This run uses the ASAP7 PDK with modified .lib files. The gates' delay, capacitance and power values were changed, so the results differ from those of the original ASAP7. The other PDK files (.lef, .gds, wire RC) are unchanged.

**src/rtl/operand_entry.sv**
```systemverilog
`default_nettype none
// ============================================================================
// Module   : operand_entry
// Purpose  : Keypad-side responder to the calculator control FSM. While the
//            control state is EXECA it collects decimal keystrokes into
//            operand A, an operator and operand B. It then raises a one-cycle
//            'inputed' pulse and holds the operands stable for EXECB.
// Ports    : CLK        system clock (posedge)
//            RST        synchronous reset, active low
//            state      control FSM state code
//            key_valid  one-cycle key strobe
//            key_code   0-9 digit, 10 '+', 11 '-', 12 '*', 13 '/', 14 '=', 15 clear
//            op_a/op_b  binary operands, modulo 2^WIDTH
//            opcode     0 add, 1 sub, 2 mul, 3 div
//            inputed    one-cycle pulse, entry complete
//            phase      0 WAIT, 1 ENTER_A, 2 ENTER_B, 3 DONE
// Revision : 1.0  initial release
// ============================================================================
module operand_entry #(
    parameter int         WIDTH       = 16,
    parameter int         MAX_DIGITS  = 4,
    parameter logic [2:0] STATE_EXECA = 3'd1
) (
    input  logic             CLK,
    input  logic             RST,
    input  logic [2:0]       state,
    input  logic             key_valid,
    input  logic [3:0]       key_code,
    output logic [WIDTH-1:0] op_a,
    output logic [WIDTH-1:0] op_b,
    output logic [1:0]       opcode,
    output logic             inputed,
    output logic [1:0]       phase
);

    localparam int                CW     = $clog2(MAX_DIGITS + 1);
    localparam logic [CW-1:0]     c_MAXD = CW'(MAX_DIGITS);
    localparam logic [CW-1:0]     c_ONE  = CW'(1);
    localparam logic [WIDTH-1:0]  c_TEN  = WIDTH'(10);

    typedef enum logic [1:0] {
        PH_WAIT    = 2'd0,
        PH_ENTER_A = 2'd1,
        PH_ENTER_B = 2'd2,
        PH_DONE    = 2'd3
    } phase_t;

    phase_t           phase_q,   phase_d;
    logic [WIDTH-1:0] op_a_q,    op_a_d;
    logic [WIDTH-1:0] op_b_q,    op_b_d;
    logic [1:0]       opcode_q,  opcode_d;
    logic [CW-1:0]    cnt_q,     cnt_d;
    logic             inputed_q, inputed_d;

    logic             w_execa;
    logic             w_is_digit;
    logic             w_is_op;
    logic             w_is_eq;
    logic             w_is_clr;
    logic [1:0]       w_opsel;
    logic [WIDTH-1:0] w_acc_in;
    logic [WIDTH-1:0] w_acc;
    logic             w_room;

    assign w_execa    = (state == STATE_EXECA);
    assign w_is_digit = (key_code < 4'd10);
    assign w_is_op    = (key_code >= 4'd10) && (key_code <= 4'd13);
    assign w_is_eq    = (key_code == 4'd14);
    assign w_is_clr   = (key_code == 4'd15);
    // Codes 10..13 map to 0..3: low two bits minus 2, modulo 4.
    assign w_opsel    = key_code[1:0] - 2'd2;
    assign w_room     = (cnt_q < c_MAXD);

    // One shared decimal accumulator serves whichever operand is being entered.
    assign w_acc_in   = (phase_q == PH_ENTER_B) ? op_b_q : op_a_q;
    assign w_acc      = (w_acc_in * c_TEN) + {{(WIDTH-4){1'b0}}, key_code};

    always_comb begin
        phase_d   = phase_q;
        op_a_d    = op_a_q;
        op_b_d    = op_b_q;
        opcode_d  = opcode_q;
        cnt_d     = cnt_q;
        inputed_d = 1'b0;

        case (phase_q)
            PH_WAIT: begin
                if (w_execa) begin
                    phase_d  = PH_ENTER_A;
                    op_a_d   = '0;
                    op_b_d   = '0;
                    opcode_d = 2'd0;
                    cnt_d    = '0;
                end
            end

            PH_ENTER_A, PH_ENTER_B: begin
                if (!w_execa) begin
                    phase_d = PH_WAIT;
                end else if (key_valid) begin
                    if (w_is_digit) begin
                        if (w_room) begin
                            if (phase_q == PH_ENTER_A) op_a_d = w_acc;
                            else                       op_b_d = w_acc;
                            cnt_d = cnt_q + c_ONE;
                        end
                    end else if (w_is_op) begin
                        // In A an operator needs a digit first; in B it can
                        // only replace the operator before any B digit.
                        if (phase_q == PH_ENTER_A) begin
                            if (cnt_q != '0) begin
                                opcode_d = w_opsel;
                                cnt_d    = '0;
                                phase_d  = PH_ENTER_B;
                            end
                        end else if (cnt_q == '0) begin
                            opcode_d = w_opsel;
                        end
                    end else if (w_is_eq) begin
                        if ((phase_q == PH_ENTER_B) && (cnt_q != '0)) begin
                            phase_d   = PH_DONE;
                            inputed_d = 1'b1;
                        end
                    end else if (w_is_clr) begin
                        op_a_d   = '0;
                        op_b_d   = '0;
                        opcode_d = 2'd0;
                        cnt_d    = '0;
                        phase_d  = PH_ENTER_A;
                    end
                end
            end

            PH_DONE: begin
                if (!w_execa) phase_d = PH_WAIT;
            end

            default: phase_d = PH_WAIT;
        endcase
    end

    always_ff @(posedge CLK) begin
        if (!RST) begin
            phase_q   <= PH_WAIT;
            op_a_q    <= '0;
            op_b_q    <= '0;
            opcode_q  <= 2'd0;
            cnt_q     <= '0;
            inputed_q <= 1'b0;
        end else begin
            phase_q   <= phase_d;
            op_a_q    <= op_a_d;
            op_b_q    <= op_b_d;
            opcode_q  <= opcode_d;
            cnt_q     <= cnt_d;
            inputed_q <= inputed_d;
        end
    end

    assign op_a    = op_a_q;
    assign op_b    = op_b_q;
    assign opcode  = opcode_q;
    assign inputed = inputed_q;
    assign phase   = phase_q;

endmodule
`default_nettype wire
```
**config.mk**
```make
export PLATFORM = asap7
export DESIGN_NAME = operand_entry
export DESIGN_NICKNAME = d
export VERILOG_FILES = /design/src/rtl/operand_entry.sv
export SDC_FILE = /design/constraint.sdc
export NUM_CORES = 1
export LEC_CHECK = 0
export BUFFER_PORTS_ARGS = -buffer_cell BUFx2_ASAP7_75t_R
export CORE_ASPECT_RATIO = 0.7
export CORE_MARGIN = 1
export CORE_UTILIZATION = 49
export CORNER = TC
export DETAILED_ROUTE_END_ITERATION = 7
export PLACE_DENSITY_LB_ADDON = 0.1
export SYNTH_ARGS = -nofsm -noshare
export SYNTH_HDL_FRONTEND = slang
export SYNTH_SLANG_ARGS = --single-unit
export TC_NLDM_LIB_FILES = /design/modified/asap7sc7p5t_AO_RVT_TT_nldm_211120.lib /design/modified/asap7sc7p5t_INVBUF_RVT_TT_nldm_220122.lib /design/modified/asap7sc7p5t_OA_RVT_TT_nldm_211120.lib /design/modified/asap7sc7p5t_SIMPLE_RVT_TT_nldm_211120.lib /design/modified/asap7sc7p5t_SEQ_RVT_TT_nldm_220123.lib
```
**constraint.sdc**
```tcl
# times in ps, capacitances in fF
create_clock -name CLK -period 370 [get_ports CLK]
set_input_delay 74 -clock CLK [delete_from_list [all_inputs] [get_ports CLK]]
set_output_delay 74 -clock CLK [all_outputs]
set_load 0.5 [all_outputs]
```
**asap7_excerpts/config.mk**
```make
# From asap7/config.mk (excerpt)
# A value set with ?= is a default, which the design's own settings replace.
export DONT_USE_CELLS          = *x1p*_ASAP7* *xp*_ASAP7*
export DONT_USE_CELLS          += SDF* ICG*
export MIN_ROUTING_LAYER       ?= M2
export MIN_CLK_ROUTING_LAYER   ?= M4
export MAX_ROUTING_LAYER       ?= M7
```
**asap7_excerpts/tech.lef**
```lef
# From asap7/lef/asap7_tech_1x_201209.lef (excerpt)
LAYER M1
  TYPE ROUTING ;
  DIRECTION VERTICAL ;
  PITCH 0.036 ;
  WIDTH 0.018 ;
END M1
LAYER M2
  TYPE ROUTING ;
  DIRECTION HORIZONTAL ;
  WIDTH 0.018 ;
  PITCH 0.045 0.036 ;
END M2
LAYER M3
  TYPE ROUTING ;
  DIRECTION VERTICAL ;
  PITCH 0.036 ;
  WIDTH 0.018 ;
END M3
LAYER M4
  TYPE ROUTING ;
  DIRECTION HORIZONTAL ;
  PITCH 0.048 ;
  WIDTH 0.024 ;
END M4
LAYER M5
  TYPE ROUTING ;
  DIRECTION VERTICAL ;
  PITCH 0.048 ;
  WIDTH 0.024 ;
END M5
LAYER M6
  TYPE ROUTING ;
  DIRECTION HORIZONTAL ;
  PITCH 0.064 ;
  WIDTH 0.032 ;
END M6
LAYER M7
  TYPE ROUTING ;
  DIRECTION VERTICAL ;
  PITCH 0.064 ;
  WIDTH 0.032 ;
  TYPE ROUTING ;
  DIRECTION VERTICAL ;
END M7
# From asap7/lef/asap7sc7p5t_28_R_1x_220121a.lef (excerpt)
SITE asap7sc7p5t
  CLASS CORE ;
  SIZE 0.054 BY 0.270 ;
END asap7sc7p5t
```
**asap7_excerpts/setRC.tcl**
```tcl
# From asap7/setRC.tcl (excerpt)
# Resistance in kohm and capacitance in fF, per um of wire. Final timing uses extracted values instead.
set_layer_rc -layer M2 -resistance 4.62311E-02 -capacitance 1.84542E-01
set_layer_rc -layer M3 -resistance 3.63251E-02 -capacitance 1.53955E-01
set_layer_rc -layer M4 -resistance 2.03083E-02 -capacitance 1.89434E-01
set_layer_rc -layer M5 -resistance 1.93005E-02 -capacitance 1.71593E-01
set_layer_rc -layer M6 -resistance 1.18619E-02 -capacitance 1.76146E-01
set_layer_rc -layer M7 -resistance 1.25311E-02 -capacitance 1.47030E-01
set_wire_rc -signal -resistance 3.23151E-02 -capacitance 1.73323E-01
set_wire_rc -clock -resistance 5.13971E-02 -capacitance 1.44549E-01
```
**asap7_excerpts/modified/cells.lib**
```liberty
/* modified .lib (not the original values) */
/* An excerpt, not the whole library; the values are the modified ones that the flow read. It holds,
   for a selection of cell families, the type with the most total area after synthesis of the first
   run. Some cells of the worst setup path after layout of the first run are included. Some of that
   path's arcs have their delay table, with only the index points near the path's slews and loads.
   Where several tables fit an arc's edges, the slowest sets its delay; tables that set no delay on
   this path are left out. Further tables are examples, with their first few index points only. All
   files have the units and conditions of the first. Everything else is left out. */
/* /design/modified/asap7sc7p5t_AO_RVT_TT_nldm_211120.lib (modified) */
library (asap7sc7p5t_AO_RVT_TT_nldm_211120) {
  delay_model : table_lookup;
  capacitive_load_unit (1,ff);
  leakage_power_unit : "1pW";
  time_unit : "1ps";
  voltage_unit : "1V";
  input_threshold_pct_fall : 50;
  input_threshold_pct_rise : 50;
  nom_voltage : 0.7;
  output_threshold_pct_fall : 50;
  output_threshold_pct_rise : 50;
  slew_lower_threshold_pct_fall : 10;
  slew_lower_threshold_pct_rise : 10;
  slew_upper_threshold_pct_fall : 90;
  slew_upper_threshold_pct_rise : 90;
  lu_table_template (delay_template_7x7_x1) {
    variable_1 : input_net_transition;
    variable_2 : total_output_net_capacitance;
  }
  power_lut_template (power_template_7x7_x1) {
    variable_1 : input_transition_time;
    variable_2 : total_output_net_capacitance;
  }
  cell (AO21x1_ASAP7_75t_R) {
    area : 0.08748;
    leakage_power () {
      value : 123.76;
    }
    pin (Y) {
      direction : output;
      function : "(A1 * A2) + (B)";
      max_capacitance : 46.08;
      timing () {
        related_pin : "A2";
        timing_sense : positive_unate;
        timing_type : combinational;
        cell_rise (delay_template_7x7_x1) {
          index_1 ("20, 40, 80, 160");
          index_2 ("2.88, 5.76");
          values ( \
            "16.796, 23.1219", \
            "19.1346, 25.5035", \
            "22.1865, 28.5948", \
            "26.2763, 32.637" \
          );
        }
      }
      internal_power () {
        related_pin : "B";
        when : "(!A1 * !A2)";
        rise_power (power_template_7x7_x1) {
          index_1 ("5, 10");
          index_2 ("0.72, 1.44, 2.88");
          values ( \
            "0.0849005, 0.0883058, 0.0910938", \
            "0.0814061, 0.0846191, 0.0875095" \
          );
        }
      }
    }
    pin (A1) {
      direction : input;
      capacitance : 0.795116;
      rise_capacitance : 0.795116;
      fall_capacitance : 0.782895;
    }
    pin (A2) {
      direction : input;
      capacitance : 0.815129;
      rise_capacitance : 0.815129;
      fall_capacitance : 0.814542;
    }
    pin (B) {
      direction : input;
      capacitance : 0.816154;
      rise_capacitance : 0.807249;
      fall_capacitance : 0.816154;
    }
  }
}
/* /design/modified/asap7sc7p5t_INVBUF_RVT_TT_nldm_220122.lib (modified) */
library (asap7sc7p5t_INVBUF_RVT_TT_nldm_211120) {
  lu_table_template (delay_template_7x7_x1) {
    variable_1 : input_net_transition;
    variable_2 : total_output_net_capacitance;
  }
  cell (BUFx2_ASAP7_75t_R) {
    area : 0.0729;
    leakage_power () {
      value : 114.598;
    }
    pin (Y) {
      direction : output;
      function : "A";
      max_capacitance : 92.16;
      timing () {
        related_pin : "A";
        timing_sense : positive_unate;
        timing_type : combinational;
        cell_rise (delay_template_7x7_x1) {
          index_1 ("5, 10");
          index_2 ("1.44, 2.88, 5.76");
          values ( \
            "11.826, 14.1413, 18.3136", \
            "13.0674, 15.3341, 19.5828" \
          );
        }
      }
    }
    pin (A) {
      direction : input;
      capacitance : 0.68922;
      rise_capacitance : 0.68922;
      fall_capacitance : 0.689157;
    }
  }
  cell (INVx1_ASAP7_75t_R) {
    area : 0.04374;
    leakage_power () {
      value : 28.6489;
    }
    pin (Y) {
      direction : output;
      function : "!A";
      max_capacitance : 46.08;
    }
    pin (A) {
      direction : input;
      capacitance : 0.8617;
      rise_capacitance : 0.8617;
      fall_capacitance : 0.861309;
    }
  }
  cell (INVx2_ASAP7_75t_R) {
    area : 0.05832;
    pin (Y) {
      direction : output;
      function : "!A";
      max_capacitance : 92.16;
      timing () {
        related_pin : "A";
        timing_sense : negative_unate;
        timing_type : combinational;
        cell_rise (delay_template_7x7_x1) {
          index_1 ("20, 40");
          index_2 ("11.52, 23.04");
          values ( \
            "28.2594, 48.2007", \
            "34.8482, 54.7178" \
          );
        }
      }
    }
    pin (A) {
      direction : input;
      capacitance : 1.65801;
      rise_capacitance : 1.65801;
      fall_capacitance : 1.65634;
    }
  }
}
/* /design/modified/asap7sc7p5t_OA_RVT_TT_nldm_211120.lib (modified) */
library (asap7sc7p5t_OA_RVT_TT_nldm_211120) {
  lu_table_template (delay_template_7x7_x1) {
    variable_1 : input_net_transition;
    variable_2 : total_output_net_capacitance;
  }
  cell (OA211x2_ASAP7_75t_R) {
    area : 0.11664;
    leakage_power () {
      value : 193.304;
    }
    pin (Y) {
      direction : output;
      function : "(A1 * B * C) + (A2 * B * C)";
      max_capacitance : 92.16;
    }
    pin (A1) {
      direction : input;
      capacitance : 0.488092;
      rise_capacitance : 0.483123;
      fall_capacitance : 0.488092;
    }
    pin (A2) {
      direction : input;
      capacitance : 0.516908;
      rise_capacitance : 0.516651;
      fall_capacitance : 0.516908;
    }
    pin (B) {
      direction : input;
      capacitance : 0.393812;
      rise_capacitance : 0.393812;
      fall_capacitance : 0.387549;
    }
    pin (C) {
      direction : input;
      capacitance : 0.404454;
      rise_capacitance : 0.404454;
      fall_capacitance : 0.395856;
    }
  }
  cell (OA31x2_ASAP7_75t_R) {
    area : 0.2187;
    pin (Y) {
      direction : output;
      function : "(A1 * B1) + (A2 * B1) + (A3 * B1)";
      max_capacitance : 92.16;
      timing () {
        related_pin : "A1";
        timing_sense : positive_unate;
        timing_type : combinational;
        cell_rise (delay_template_7x7_x1) {
          index_1 ("10, 20");
          index_2 ("2.88, 5.76, 11.52");
          values ( \
            "22.2105, 26.7384, 34.858", \
            "24.2691, 28.7962, 36.9074" \
          );
        }
      }
    }
    pin (A1) {
      direction : input;
      capacitance : 0.881756;
      rise_capacitance : 0.865563;
      fall_capacitance : 0.881756;
    }
    pin (A2) {
      direction : input;
      capacitance : 0.886317;
      rise_capacitance : 0.871746;
      fall_capacitance : 0.886317;
    }
    pin (A3) {
      direction : input;
      capacitance : 1.06364;
      rise_capacitance : 1.06364;
      fall_capacitance : 1.06217;
    }
    pin (B1) {
      direction : input;
      capacitance : 0.5018;
      rise_capacitance : 0.5018;
      fall_capacitance : 0.494049;
    }
  }
}
/* /design/modified/asap7sc7p5t_SIMPLE_RVT_TT_nldm_211120.lib (modified) */
library (asap7sc7p5t_SIMPLE_RVT_TT_nldm_211120) {
  lu_table_template (delay_template_7x7_x1) {
    variable_1 : input_net_transition;
    variable_2 : total_output_net_capacitance;
  }
  power_lut_template (power_template_7x7_x1) {
    variable_1 : input_transition_time;
    variable_2 : total_output_net_capacitance;
  }
  cell (AND3x1_ASAP7_75t_R) {
    area : 0.08748;
    leakage_power () {
      value : 57.4332;
    }
    pin (Y) {
      direction : output;
      function : "(A * B * C)";
      max_capacitance : 46.08;
    }
    pin (A) {
      direction : input;
      capacitance : 0.872837;
      rise_capacitance : 0.871871;
      fall_capacitance : 0.872837;
    }
    pin (B) {
      direction : input;
      capacitance : 0.818462;
      rise_capacitance : 0.818462;
      fall_capacitance : 0.800829;
    }
    pin (C) {
      direction : input;
      capacitance : 0.817389;
      rise_capacitance : 0.817389;
      fall_capacitance : 0.79813;
    }
  }
  cell (AND5x2_ASAP7_75t_R) {
    area : 0.2916;
    pin (Y) {
      direction : output;
      function : "(A * B * C * D * E)";
      max_capacitance : 368.64;
      timing () {
        related_pin : "E";
        timing_sense : positive_unate;
        timing_type : combinational;
        cell_rise (delay_template_7x7_x1) {
          index_1 ("5, 10, 20");
          index_2 ("5.76, 11.52");
          values ( \
            "24.8254, 31.3699", \
            "25.4086, 31.9709", \
            "26.3544, 32.9172" \
          );
        }
      }
    }
    pin (A) {
      direction : input;
      capacitance : 1.47617;
      rise_capacitance : 1.46751;
      fall_capacitance : 1.47617;
    }
    pin (B) {
      direction : input;
      capacitance : 1.40448;
      rise_capacitance : 1.40448;
      fall_capacitance : 1.35395;
    }
    pin (C) {
      direction : input;
      capacitance : 1.44717;
      rise_capacitance : 1.44717;
      fall_capacitance : 1.39567;
    }
    pin (D) {
      direction : input;
      capacitance : 1.40247;
      rise_capacitance : 1.40247;
      fall_capacitance : 1.34189;
    }
    pin (E) {
      direction : input;
      capacitance : 1.3837;
      rise_capacitance : 1.3837;
      fall_capacitance : 1.32549;
    }
  }
  cell (FAx1_ASAP7_75t_R) {
    area : 0.20412;
    pin (CON) {
      direction : output;
      function : "(!A * !B) + (!A * !CI) + (!B * !CI)";
      max_capacitance : 46.08;
      timing () {
        related_pin : "B";
        timing_sense : negative_unate;
        timing_type : combinational;
        when : "(!A * CI)";
        cell_rise (delay_template_7x7_x1) {
          index_1 ("10, 20");
          index_2 ("0.72, 1.44");
          values ( \
            "14.982, 18.9478", \
            "17.1164, 21.1196" \
          );
        }
      }
    }
    pin (SN) {
      direction : output;
      function : "(A * B * !CI) + (A * !B * CI) + (!A * B * CI) + (!A * !B * !CI)";
      max_capacitance : 46.08;
    }
    pin (A) {
      direction : input;
      capacitance : 2.55774;
      rise_capacitance : 2.55261;
      fall_capacitance : 2.55774;
    }
    pin (B) {
      direction : input;
      capacitance : 2.79539;
      rise_capacitance : 2.7942;
      fall_capacitance : 2.79539;
    }
    pin (CI) {
      direction : input;
      capacitance : 2.09224;
      rise_capacitance : 2.08922;
      fall_capacitance : 2.09224;
    }
  }
  cell (MAJx2_ASAP7_75t_R) {
    area : 0.13122;
    leakage_power () {
      value : 139.615;
    }
    pin (Y) {
      direction : output;
      function : "(A * B) + (A * C) + (B * C)";
      max_capacitance : 92.16;
    }
    pin (A) {
      direction : input;
      capacitance : 0.836665;
      rise_capacitance : 0.836156;
      fall_capacitance : 0.836665;
    }
    pin (B) {
      direction : input;
      capacitance : 1.57879;
      rise_capacitance : 1.56628;
      fall_capacitance : 1.57879;
    }
    pin (C) {
      direction : input;
      capacitance : 1.34261;
      rise_capacitance : 1.34261;
      fall_capacitance : 1.34145;
    }
  }
  cell (NAND2x1_ASAP7_75t_R) {
    area : 0.08748;
    leakage_power () {
      value : 68.4266;
    }
    pin (Y) {
      direction : output;
      function : "(!A) + (!B)";
      max_capacitance : 46.08;
      timing () {
        related_pin : "B";
        timing_sense : negative_unate;
        timing_type : combinational;
        cell_rise (delay_template_7x7_x1) {
          index_1 ("10, 20");
          index_2 ("1.44, 2.88, 5.76");
          values ( \
            "6.5843, 9.52115, 15.2961", \
            "8.38995, 11.3257, 17.0752" \
          );
        }
      }
    }
    pin (A) {
      direction : input;
      capacitance : 1.42586;
      rise_capacitance : 1.42586;
      fall_capacitance : 1.37372;
    }
    pin (B) {
      direction : input;
      capacitance : 1.42608;
      rise_capacitance : 1.42393;
      fall_capacitance : 1.42608;
    }
  }
  cell (NOR2x1_ASAP7_75t_R) {
    area : 0.08748;
    leakage_power () {
      value : 55.8027;
    }
    pin (Y) {
      direction : output;
      function : "(!A * !B)";
      max_capacitance : 46.08;
    }
    pin (A) {
      direction : input;
      capacitance : 1.09148;
      rise_capacitance : 1.05048;
      fall_capacitance : 1.09148;
    }
    pin (B) {
      direction : input;
      capacitance : 1.10873;
      rise_capacitance : 1.10873;
      fall_capacitance : 1.10603;
    }
  }
  cell (NOR3x1_ASAP7_75t_R) {
    area : 0.16038;
    pin (Y) {
      direction : output;
      function : "(!A * !B * !C)";
      max_capacitance : 46.08;
      timing () {
        related_pin : "C";
        timing_sense : negative_unate;
        timing_type : combinational;
        cell_fall (delay_template_7x7_x1) {
          index_1 ("10, 20");
          index_2 ("0.72, 1.44");
          values ( \
            "12.0748, 14.4074", \
            "15.1758, 17.5303" \
          );
        }
      }
    }
    pin (A) {
      direction : input;
      capacitance : 1.43427;
      rise_capacitance : 1.43427;
      fall_capacitance : 1.43091;
    }
    pin (B) {
      direction : input;
      capacitance : 1.39325;
      rise_capacitance : 1.3374;
      fall_capacitance : 1.39325;
    }
    pin (C) {
      direction : input;
      capacitance : 1.34637;
      rise_capacitance : 1.28462;
      fall_capacitance : 1.34637;
    }
  }
  cell (OR3x1_ASAP7_75t_R) {
    area : 0.08748;
    pin (Y) {
      direction : output;
      function : "(A) + (B) + (C)";
      max_capacitance : 46.08;
      timing () {
        related_pin : "A";
        timing_sense : positive_unate;
        timing_type : combinational;
        cell_fall (delay_template_7x7_x1) {
          index_1 ("10, 20, 40");
          index_2 ("1.44, 2.88");
          values ( \
            "17.3173, 20.6923", \
            "18.9485, 22.3193", \
            "22.1138, 25.5211" \
          );
        }
      }
    }
    pin (A) {
      direction : input;
      capacitance : 0.579679;
      rise_capacitance : 0.579679;
      fall_capacitance : 0.577624;
    }
    pin (B) {
      direction : input;
      capacitance : 0.542001;
      rise_capacitance : 0.530908;
      fall_capacitance : 0.542001;
    }
    pin (C) {
      direction : input;
      capacitance : 0.542281;
      rise_capacitance : 0.530154;
      fall_capacitance : 0.542281;
    }
  }
  cell (OR4x1_ASAP7_75t_R) {
    area : 0.10206;
    leakage_power () {
      value : 74.6146;
    }
    pin (Y) {
      direction : output;
      function : "(A) + (B) + (C) + (D)";
      max_capacitance : 46.08;
    }
    pin (A) {
      direction : input;
      capacitance : 0.584252;
      rise_capacitance : 0.584252;
      fall_capacitance : 0.580648;
    }
    pin (B) {
      direction : input;
      capacitance : 0.540818;
      rise_capacitance : 0.530253;
      fall_capacitance : 0.540818;
    }
    pin (C) {
      direction : input;
      capacitance : 0.536821;
      rise_capacitance : 0.526288;
      fall_capacitance : 0.536821;
    }
    pin (D) {
      direction : input;
      capacitance : 0.555887;
      rise_capacitance : 0.543696;
      fall_capacitance : 0.555887;
    }
  }
  cell (XNOR2x2_ASAP7_75t_R) {
    area : 0.16038;
    leakage_power () {
      value : 186.864;
    }
    pin (Y) {
      direction : output;
      function : "(A * B) + (!A * !B)";
      max_capacitance : 92.16;
      timing () {
        related_pin : "B";
        timing_sense : negative_unate;
        timing_type : combinational;
        when : "!A";
        cell_fall (delay_template_7x7_x1) {
          index_1 ("5, 10");
          index_2 ("1.44, 2.88");
          values ( \
            "22.5255, 24.9373", \
            "23.5046, 25.8942" \
          );
        }
      }
      internal_power () {
        related_pin : "B";
        when : "!A";
        rise_power (power_template_7x7_x1) {
          index_1 ("5, 10");
          index_2 ("1.44, 2.88");
          values ( \
            "0.33299, 0.33832", \
            "0.330298, 0.335407" \
          );
        }
      }
    }
    pin (A) {
      direction : input;
      capacitance : 1.47844;
      rise_capacitance : 1.47196;
      fall_capacitance : 1.47844;
    }
    pin (B) {
      direction : input;
      capacitance : 1.42933;
      rise_capacitance : 1.42933;
      fall_capacitance : 1.27037;
    }
  }
}
/* /design/modified/asap7sc7p5t_SEQ_RVT_TT_nldm_220123.lib (modified) */
library (asap7sc7p5t_SEQ_RVT_TT_nldm_220123) {
  lu_table_template (delay_template_7x7) {
    variable_1 : input_net_transition;
    variable_2 : total_output_net_capacitance;
  }
  power_lut_template (passive_power_template_7x1) {
    variable_1 : input_transition_time;
  }
  cell (DFFHQNx1_ASAP7_75t_R) {
    area : 0.2916;
    leakage_power () {
      value : 225.142;
    }
    pin (QN) {
      direction : output;
      function : "IQN";
      max_capacitance : 46.08;
      timing () {
        related_pin : "CLK";
        timing_sense : non_unate;
        timing_type : rising_edge;
        cell_fall (delay_template_7x7) {
          index_1 ("10, 20");
          index_2 ("2.88, 5.76, 11.52");
          values ( \
            "40.0508, 48.2525, 61.866", \
            "42.2098, 50.4135, 64.0317" \
          );
        }
      }
    }
    pin (CLK) {
      direction : input;
      capacitance : 0.479483;
      rise_capacitance : 0.479212;
      fall_capacitance : 0.479483;
      internal_power () {
        when : "(!D * !QN)";
        fall_power (passive_power_template_7x1) {
          index_1 ("5, 10, 20");
          values ( \
            "0.516453, 0.513365, 0.508055" \
          );
        }
      }
    }
    pin (D) {
      direction : input;
      capacitance : 0.56441;
      rise_capacitance : 0.56441;
      fall_capacitance : 0.561263;
    }
    ff (IQN,IQNN) {
      clocked_on : "CLK";
      next_state : "!D";
    }
  }
}
```
# results with the modified .lib
The excerpt's cells in the synthesized netlist of the first run
{"lib_cell": "DFFHQNx1", "count": 40, "area_um2": 11.664}
{"lib_cell": "XNOR2x2", "count": 26, "area_um2": 4.170}
{"lib_cell": "AO21x1", "count": 47, "area_um2": 4.112}
{"lib_cell": "OA211x2", "count": 35, "area_um2": 4.082}
{"lib_cell": "AND3x1", "count": 40, "area_um2": 3.499}
{"lib_cell": "NAND2x1", "count": 40, "area_um2": 3.499}
{"lib_cell": "OR4x1", "count": 25, "area_um2": 2.552}
{"lib_cell": "OR3x1", "count": 25, "area_um2": 2.187}
{"lib_cell": "BUFx2", "count": 29, "area_um2": 2.114}
{"lib_cell": "INVx1", "count": 43, "area_um2": 1.881}
{"lib_cell": "NOR2x1", "count": 20, "area_um2": 1.750}
{"lib_cell": "OA31x2", "count": 5, "area_um2": 1.094}
{"lib_cell": "AND5x2", "count": 3, "area_um2": 0.875}
{"lib_cell": "NOR3x1", "count": 3, "area_um2": 0.481}
{"lib_cell": "INVx2", "count": 8, "area_um2": 0.467}
{"lib_cell": "MAJx2", "count": 2, "area_um2": 0.262}
{"lib_cell": "FAx1", "count": 1, "area_um2": 0.204}
{"lib_cell": "other types (25)", "count": 211, "area_um2": 25.019}
{"lib_cell": "total", "count": 603, "area_um2": 69.911}

Slew, load and delay along the final worst setup path of the first run
Extracted parasitics: loads include the wires, and delays are computed at the effective capacitance, not at the whole load.
{"block": "layout_launch", "path_type": "register -> register", "launch_clk_at_ps": 40.9}
{"lib_cell": "DFFHQNx1", "arc": "CLK to QN", "edge_in_out": "rise to fall", "input_wire_delay_ps": 0.0, "input_slew_ps": 18.5, "output_load_fF": 3.26, "arc_delay_ps": 42.9, "out_arrival_ps": 83.8}
{"lib_cell": "INVx2", "arc": "A to Y", "edge_in_out": "fall to rise", "input_wire_delay_ps": 0.1, "input_slew_ps": 25.1, "output_load_fF": 14.78, "arc_delay_ps": 34.6, "out_arrival_ps": 118.5}
{"lib_cell": "AO21x1", "arc": "A2 to Y", "edge_in_out": "rise to rise", "input_wire_delay_ps": 2.1, "input_slew_ps": 63.2, "output_load_fF": 3.23, "arc_delay_ps": 21.6, "out_arrival_ps": 142.2}
{"lib_cell": "AND2x2", "arc": "B to Y", "edge_in_out": "rise to rise", "input_wire_delay_ps": 0.2, "input_slew_ps": 18.7, "output_load_fF": 1.51, "arc_delay_ps": 11.9, "out_arrival_ps": 154.3}
{"lib_cell": "XNOR2x2", "arc": "B to Y", "edge_in_out": "rise to fall", "input_wire_delay_ps": 0.1, "input_slew_ps": 6.1, "output_load_fF": 2.85, "arc_delay_ps": 25.0, "out_arrival_ps": 179.5}
{"lib_cell": "FAx1", "arc": "B to CON", "edge_in_out": "fall to rise", "input_wire_delay_ps": 0.2, "input_slew_ps": 11.2, "output_load_fF": 0.93, "arc_delay_ps": 16.4, "out_arrival_ps": 196.0}
{"lib_cell": "INVx1", "arc": "A to Y", "edge_in_out": "rise to fall", "input_wire_delay_ps": 0.1, "input_slew_ps": 26.0, "output_load_fF": 3.54, "arc_delay_ps": 19.6, "out_arrival_ps": 215.7}
{"lib_cell": "OR3x1", "arc": "A to Y", "edge_in_out": "fall to fall", "input_wire_delay_ps": 0.2, "input_slew_ps": 26.1, "output_load_fF": 2.59, "arc_delay_ps": 22.5, "out_arrival_ps": 238.5}
{"lib_cell": "AO21x1", "arc": "B to Y", "edge_in_out": "fall to fall", "input_wire_delay_ps": 0.2, "input_slew_ps": 14.4, "output_load_fF": 2.51, "arc_delay_ps": 16.5, "out_arrival_ps": 255.1}
{"lib_cell": "NAND2x1", "arc": "B to Y", "edge_in_out": "fall to rise", "input_wire_delay_ps": 0.2, "input_slew_ps": 12.2, "output_load_fF": 1.75, "arc_delay_ps": 7.6, "out_arrival_ps": 262.9}
{"lib_cell": "OA31x2", "arc": "A1 to Y", "edge_in_out": "rise to rise", "input_wire_delay_ps": 0.1, "input_slew_ps": 11.0, "output_load_fF": 4.18, "arc_delay_ps": 24.3, "out_arrival_ps": 287.3}
{"lib_cell": "OR3x1", "arc": "A to Y", "edge_in_out": "rise to rise", "input_wire_delay_ps": 0.3, "input_slew_ps": 17.4, "output_load_fF": 4.25, "arc_delay_ps": 17.7, "out_arrival_ps": 305.3}
{"lib_cell": "AND5x2", "arc": "D to Y", "edge_in_out": "rise to rise", "input_wire_delay_ps": 0.3, "input_slew_ps": 24.0, "output_load_fF": 4.01, "arc_delay_ps": 24.6, "out_arrival_ps": 330.3}
{"lib_cell": "AND5x2", "arc": "E to Y", "edge_in_out": "rise to rise", "input_wire_delay_ps": 0.4, "input_slew_ps": 14.0, "output_load_fF": 4.50, "arc_delay_ps": 24.2, "out_arrival_ps": 354.9}
{"lib_cell": "NOR3x1", "arc": "C to Y", "edge_in_out": "rise to fall", "input_wire_delay_ps": 0.3, "input_slew_ps": 15.1, "output_load_fF": 0.67, "arc_delay_ps": 13.5, "out_arrival_ps": 368.6}
{"lib_cell": "OR3x1", "arc": "B to Y", "edge_in_out": "fall to fall", "input_wire_delay_ps": 0.1, "input_slew_ps": 14.1, "output_load_fF": 0.72, "arc_delay_ps": 16.8, "out_arrival_ps": 385.5}
{"block": "layout_path_end", "t_arrival_ps": 385.6, "required_ps": 408.7, "slack_ps": 23.1}

# results with the modified .lib
==> results of run 1 <==
sequential cells by signal (all words and copies together) (netlist names):
register	cells
cnt_q	3
inputed	1
op_a	16
op_b	16
opcode	2
phase	2
power groups by stage:
stage                     sequential [mW]  clock, mW  combinational [mW]
after floorplan                     0.132          0               0.136
after global placement              0.138          0               0.145
after detailed placement            0.138          0               0.145
after CTS                           0.134     0.0781               0.146
after global routing                0.135     0.0828               0.153
final                               0.134     0.0775               0.147
stage by stage:
stage,power [mW],utilization
2_1_floorplan,0.268,-
6_report,0.358,0.534
4_1_cts,0.358,0.534
5_1_grt,0.370,0.534
3_3_place_gp,0.283,0.528
3_5_place_dp,0.284,0.528
logic make-up (layout without fill, tap and decap cells):
| kind of cell | count (synthesis) | after routing | synth area share |
|---|---|---|---|
| buffers and inverters | 101 | 124 | 0.0949 |
| adder cells (fa/ha/maj) | 3 | 3 | 0.00667 |
| flip-flops | 40 | 40 | 0.167 |
| XOR/XNOR | 45 | 45 | 0.103 |
| AO/OA/AOI/OAI | 180 | 180 | 0.311 |
| AND/OR/NAND/NOR | 234 | 234 | 0.317 |
metal layers:
layer	up-vias	GRT usage
M2	3242	0.269
M4	39	0.0260
M5	0	0.0152
M7	-	0
M1	2204	-
M6	0	0
M3	373	0.196
worst paths after layout:
| path | endpoint | slack (ps) | cells past startpoint |
|---|---|---|---|
| max | op_b[15]$_SDFFE_PN0P_ | 23 | 15 |
| min | inputed$_SDFF_PP0_ | 42 | 2 |
| max reg2reg | op_b[15]$_SDFFE_PN0P_ | 23 | 15 |
| min reg2reg | op_b[13]$_SDFFE_PN0P_ | 47 | 2 |
layout by cell type, fill, tap and decap left out, types with 2 or more instances in the layout:
cell / n
XOR2x2: 18
AO221x1: 5
AND5x2: 3
AND4x1: 18
AND2x2: 33
NAND3x1: 2
AOI211x1: 5
NOR3x1: 3
MAJx2: 2
BUFx4: 5
AO22x1: 7
OR5x1: 2
BUFx6f: 3
BUFx3: 16
NAND2x1: 40
DFFHQNx1: 40
OR3x1: 25
XNOR2x2: 26
BUFx2: 46
OA21x2: 28
AOI21x1: 9
OA211x2: 35
AO32x1: 7
OR4x1: 25
AO211x2: 8
AND3x1: 40
OA31x2: 5
INVx2: 9
OAI21x1: 12
OR2x2: 21
AO21x1: 47
INVx1: 43
NOR2x1: 20
AOI22x1: 9
layout make-up:
cell class / instances / area [um2]
Fill cell: 757 / 64.4
Clock inverter: 2 / 0.131
Tap cell: 72 / 2.10
Sequential cell: 40 / 11.7
Inverter: 52 / 2.45
Multi-Input combinational cell: 462 / 51.6
Timing Repair Buffer: 64 / 5.04
Clock buffer: 6 / 0.656
==> results_dict.tcl, run 1 <==
set metrics [dict create \
    leakagePower_nw 66.3 \
    hpwl_mm 1.28 \
    synth_area_leaders "DFFHQNx1 17%, XNOR2x2 6.0%, AO21x1 5.9%" \
    startpoint_type "flop" \
    setup-violations-final 0 \
    swShare 0.432 \
    cp_top_family "simple AND/OR/NAND/NOR gates" \
    nets 636 \
    grt_pass1_wl_mm 2.64 \
    syn-num-nets 614 \
    synth_area_um2 69.9 \
    drtIter0Drc 126 \
    stdcell_count 698 \
    clk_path_buf_depth 2 \
    path_class "reg -> reg" \
    antenna_cells 0 \
    cts_resized 0 \
    clock_skew_ps 2.87 \
    num_io_pins 47 \
    post-place-ws_ps 27.2 \
    grt_max_degree 40 \
    hp-start "key_valid" \
    avgSynthCellArea_um2 0.116 \
    clk_latency_ps 41 \
    irDropWorstVdd_uv 1990 \
    setup-tns-final_ps 0 \
    grt_usage 0.104 \
    layout-drive-gt1-share 0.420 \
    slew_headroom 0.571 \
    portBuffers 46 \
    powerDensity_nw_per_um2 4870 \
    ys_types 42 \
    grt_pass1_vias 5097 \
    crit_buf_inv 2 \
    die_w_um 16.3 \
    numCtsBuffers 5 \
    hold_viol 0 \
    placed_cell_area_um2 72.9 \
    worst_slack_ps 23.1 \
    wl_m4_um 174 \
    crit_path_cell_trace "INVx2 > AO21x1 > AND2x2 > XNOR2x2 > FAx1 > INVx1 > OR3x1 > AO21x1 > NAND2x1 > OA31x2 > OR3x1 > AND5x2 > AND5x2 > NOR3x1 > OR3x1" \
    ant_nets 0 \
    status "completed" \
    gp_congestion 0.595 \
    slew_viol_final 0 \
    cts_tree "done" \
    fmax_ghz 2.88 \
    cts.sinks 40 \
    worst-path-max-fanout 15 \
    cap_viol_max_count 0 \
    cts_root_buf "BUFx4" \
    yosysMostFrequentCell "AO21x1" \
    dp_cells 690 \
    htreeDepth 2 \
    die_h_um 12.0 \
    yosysTopAreaCell "DFFHQNx1" \
    critPathArrivalTime_ps 386 \
    finalWorstPathRequiredPeriod_ps 347 \
    internal-power_mw 0.204 \
    async_flop_share 0 \
    slowest_delay_ps 43 \
    totalWireLength_mm 1.72 \
    power_frac_comb 0.409 \
    grt-ovfl-total 0 \
    first_pass_iters 4 \
    m2_length_um 727 \
    num_vias 5858 \
    clkPwrFrac 0.216 \
    final_area_um2 73.7 \
    tightest_slew_ps 137 \
    drt_drc_violations_left 0 \
    period_share 0.938 \
    hold_class "in -> reg" \
    cts_setup_buffers 0 \
    core_area_um2 138 \
    synth_seq_area_share 0.167 \
    required_ps 409 \
    design.die.area_um2 195 \
    endpoint_kind "flop" \
    area_growth_pct 5.36 \
    hold_buffers 0 \
    switching_power_mw 0.155 \
    rows 36 \
    path_clk_slew_ps 18 \
    synth_flop_cell "DFFHQNx1" \
    critPathLaunch "phase[1]$_SDFFE_PN0P_" \
    cpMostUsedCell "OR3x1" \
    yosysWarnings 1 \
    seqPwrFrac 0.374 \
    reg2reg_from "phase[1]$_SDFFE_PN0P_" \
    syn_inst 603 \
    detailroute.wirelength.m3_um 794 \
    yosys.area.top_type_share 0.167 \
    timing.hold.ws_ps 42.1 \
    synthTopCellsByCount "47 x AO21x1, 43 x INVx1, 40 x AND3x1, 40 x DFFHQNx1, 40 x NAND2x1" \
    vias_per_cell 8.39 \
    rsz0062_at_grt "no" \
    worst_path_max_delay_cell "DFFHQNx1" \
    wl_per_cell_um 2.47 \
    ys_ff_latch 40 \
    initial_core_util 0.506 \
    top_layer "M5" \
]
(Power assumes the default switching activity.)
==> run 2: changes to the inputs <==
--- a/config.mk
+++ b/config.mk
@@ -6,9 +6,11 @@
 export NUM_CORES = 1
 export LEC_CHECK = 0
 export BUFFER_PORTS_ARGS = -buffer_cell BUFx2_ASAP7_75t_R
+export CELL_PAD_IN_SITES_DETAIL_PLACEMENT = 1
+export CELL_PAD_IN_SITES_GLOBAL_PLACEMENT = 1
 export CORE_ASPECT_RATIO = 0.7
 export CORE_MARGIN = 1
-export CORE_UTILIZATION = 49
+export CORE_UTILIZATION = 48
 export CORNER = TC
 export DETAILED_ROUTE_END_ITERATION = 7
 export PLACE_DENSITY_LB_ADDON = 0.1
# results with the modified .lib
==> run 2 against run 1 <==
Net effect:
- routed wire length is 5.3% higher
- critical path type unchanged
- global-route usage is 0.55 points higher
- via count down 0.14%
- largest power group unchanged
- clock-buffer cell count shrank 1
- non-clock buffer count unchanged
- utilization shrank 2.0 points
- sequential share of layout area is essentially flat
- largest cell class unchanged
==> results_dict.tcl, run 2 (synthesized netlist as in run 1, its figures left out) <==
set metrics [dict create \
    status "completed" \
    cts.sinks 40 \
    leakagePower_nw 66.2 \
    die_h_um 12.1 \
    min_path_cells 2 \
    irDropWorstVdd_uv 1660 \
    cap_viol_max_count 0 \
    hold_viol 0 \
    required_ps 403 \
    seqCellArea_um2 11.7 \
    detailroute.wirelength.m3_um 841 \
    totalWireLength_mm 1.81 \
    startpoint_type "flop" \
    setup-violations-final 0 \
    crit_buf_inv 2 \
    critPathArrivalTime_ps 380 \
    slowest_delay_ps 51 \
    hold_buffers 0 \
    cp_top_family "simple AND/OR/NAND/NOR gates" \
    htreeDepth 2 \
    wl_m4_um 152 \
    slew_viol_final 0 \
    gp_congestion 0.607 \
    worst_path_max_delay_cell "DFFHQNx1" \
    grt-ovfl-total 0 \
    clock_skew_ps 2.28 \
    rr_worst_depth 15 \
    min_to "inputed$_SDFF_PP0_" \
    n_fill_cell 1036 \
    portBuffers 46 \
    drtIter0Drc 130 \
    first_pass_iters 4 \
    cts_root_buf "BUFx4" \
    rows 37 \
    worst-path-max-fanout 20 \
    finalWorstPathRequiredPeriod_ps 346 \
    cts_resized 0 \
    crit_path_cell_trace "BUFx6f > AO21x1 > AND2x2 > XNOR2x2 > FAx1 > INVx1 > OR3x1 > AO21x1 > NAND2x1 > OA31x2 > OR3x1 > AND5x2 > AND2x2 > XOR2x1 > AO32x1" \
    layout-drive-gt1-share 0.420 \
    wl_per_cell_um 2.59 \
    slew_headroom 0.562 \
    reg2reg_from "phase[0]$_SDFFE_PN0P_" \
    tightest_slew_ps 140 \
    clk_latency_ps 41 \
    layout_common_cells "47 x AO21x1, 46 x BUFx2, 43 x INVx1" \
    num_io_pins 47 \
    endpoint_kind "flop" \
    ant_nets 0 \
    final_common_cell "AO21x1" \
    initial_core_util 0.487 \
    num_vias 5850 \
    grt_usage 0.110 \
    rrSetupSlack_ps 24 \
    cts_tree "done" \
    antenna_cells 0 \
    design.die.area_um2 199 \
    nets 636 \
    core_area_um2 143 \
    rr_endpoint "op_a[13]$_SDFFE_PN0P_" \
    path_clk_slew_ps 18 \
    vias_per_cell 8.36 \
    grt_max_degree 40 \
    worst_slack_ps 23.6 \
    clk_path_buf_depth 2 \
    m2_length_um 791 \
    setup-tns-final_ps 0 \
    area_growth_pct 5.38 \
    power_mw 0.355 \
    die_w_um 16.4 \
    grt_pass1_wl_mm 2.81 \
    hold_class "in -> reg" \
    drt_drc_violations_left 0 \
    multi_input_area_um2 51.6 \
    hp-start "key_valid" \
    post-place-ws_ps 24.5 \
    powerDensity_nw_per_um2 4820 \
    grt_pass1_vias 5291 \
    numCtsBuffers 5 \
    hpwl_mm 1.38 \
    rsz0062_at_grt "no" \
    cts_setup_buffers 0 \
    fmax_ghz 2.89 \
    path_class "reg -> reg" \
    period_share 0.936 \
]
## run 2: layer usage
layer,GRT usage,vias to the layer above,share of wire
M1,-,2204,-
M2,0.289,3259,0.44
M3,0.208,353,0.46
M4,0.0206,34,0.084
M5,0.0161,0,0.014
M6,0,0,0
M7,0,-,0
## run 2: worst max-delay path by stage
stage                                     start               endpoint  slack [ps]  depth (start not counted)
after floorplan           phase[1]$_SDFFE_PN0P_  op_b[15]$_SDFFE_PN0P_          28                         17
after global routing      phase[1]$_SDFFE_PN0P_  op_a[13]$_SDFFE_PN0P_          14                         15
after detailed placement  phase[1]$_SDFFE_PN0P_  op_a[13]$_SDFFE_PN0P_          25                         15
final                     phase[0]$_SDFFE_PN0P_  op_a[13]$_SDFFE_PN0P_          24                         15
after CTS                 phase[1]$_SDFFE_PN0P_  op_b[15]$_SDFFE_PN0P_          24                         15
after global placement    phase[1]$_SDFFE_PN0P_  op_a[13]$_SDFFE_PN0P_          31                         15
## run 2: through the flow
stage                     cell area, um2  std cells  hold WS, ps   util
after floorplan                     69.9        603         44.8      -
after global placement              73.0        692         46.5  0.509
after detailed placement            73.0        692         46.8  0.509
after CTS                           73.7        700         41.9  0.513
after global routing                73.7        700         41.1  0.513
final                               73.7        700         42.4  0.513
## run 2: where the power goes
group	switching (mW)	leakage [nW]	total (mW)	internal [mW]
Clock	0.0515	0.587	0.0734	0.0219
Combinational	0.0926	57.0	0.147	0.0548
Sequential	0.0125	8.65	0.135	0.122
Total	0.157	66.2	0.355	0.199
## run 2: worst reg2reg max path, stage by stage (launching register included)
cell and delay (ps):
DFFHQNx1 51, BUFx6f 25, AO21x1 25, AND2x2 12, XNOR2x2 25, FAx1 17, INVx1 20, OR3x1 23
AO21x1 17, NAND2x1 8, OA31x2 25, OR3x1 18, AND5x2 25, AND2x2 17, XOR2x1 17, AO32x1 15
## run 2: cell type report
cell class / count / share of cell area
inverter: 52 / 0.0332
sequential: 40 / 0.158
tap: 74 / 0.0293
clock inverter: 3 / 0.00237
multi-input combinational: 462 / 0.701
clock buffer: 5 / 0.00693
timing repair buffer: 64 / 0.0693
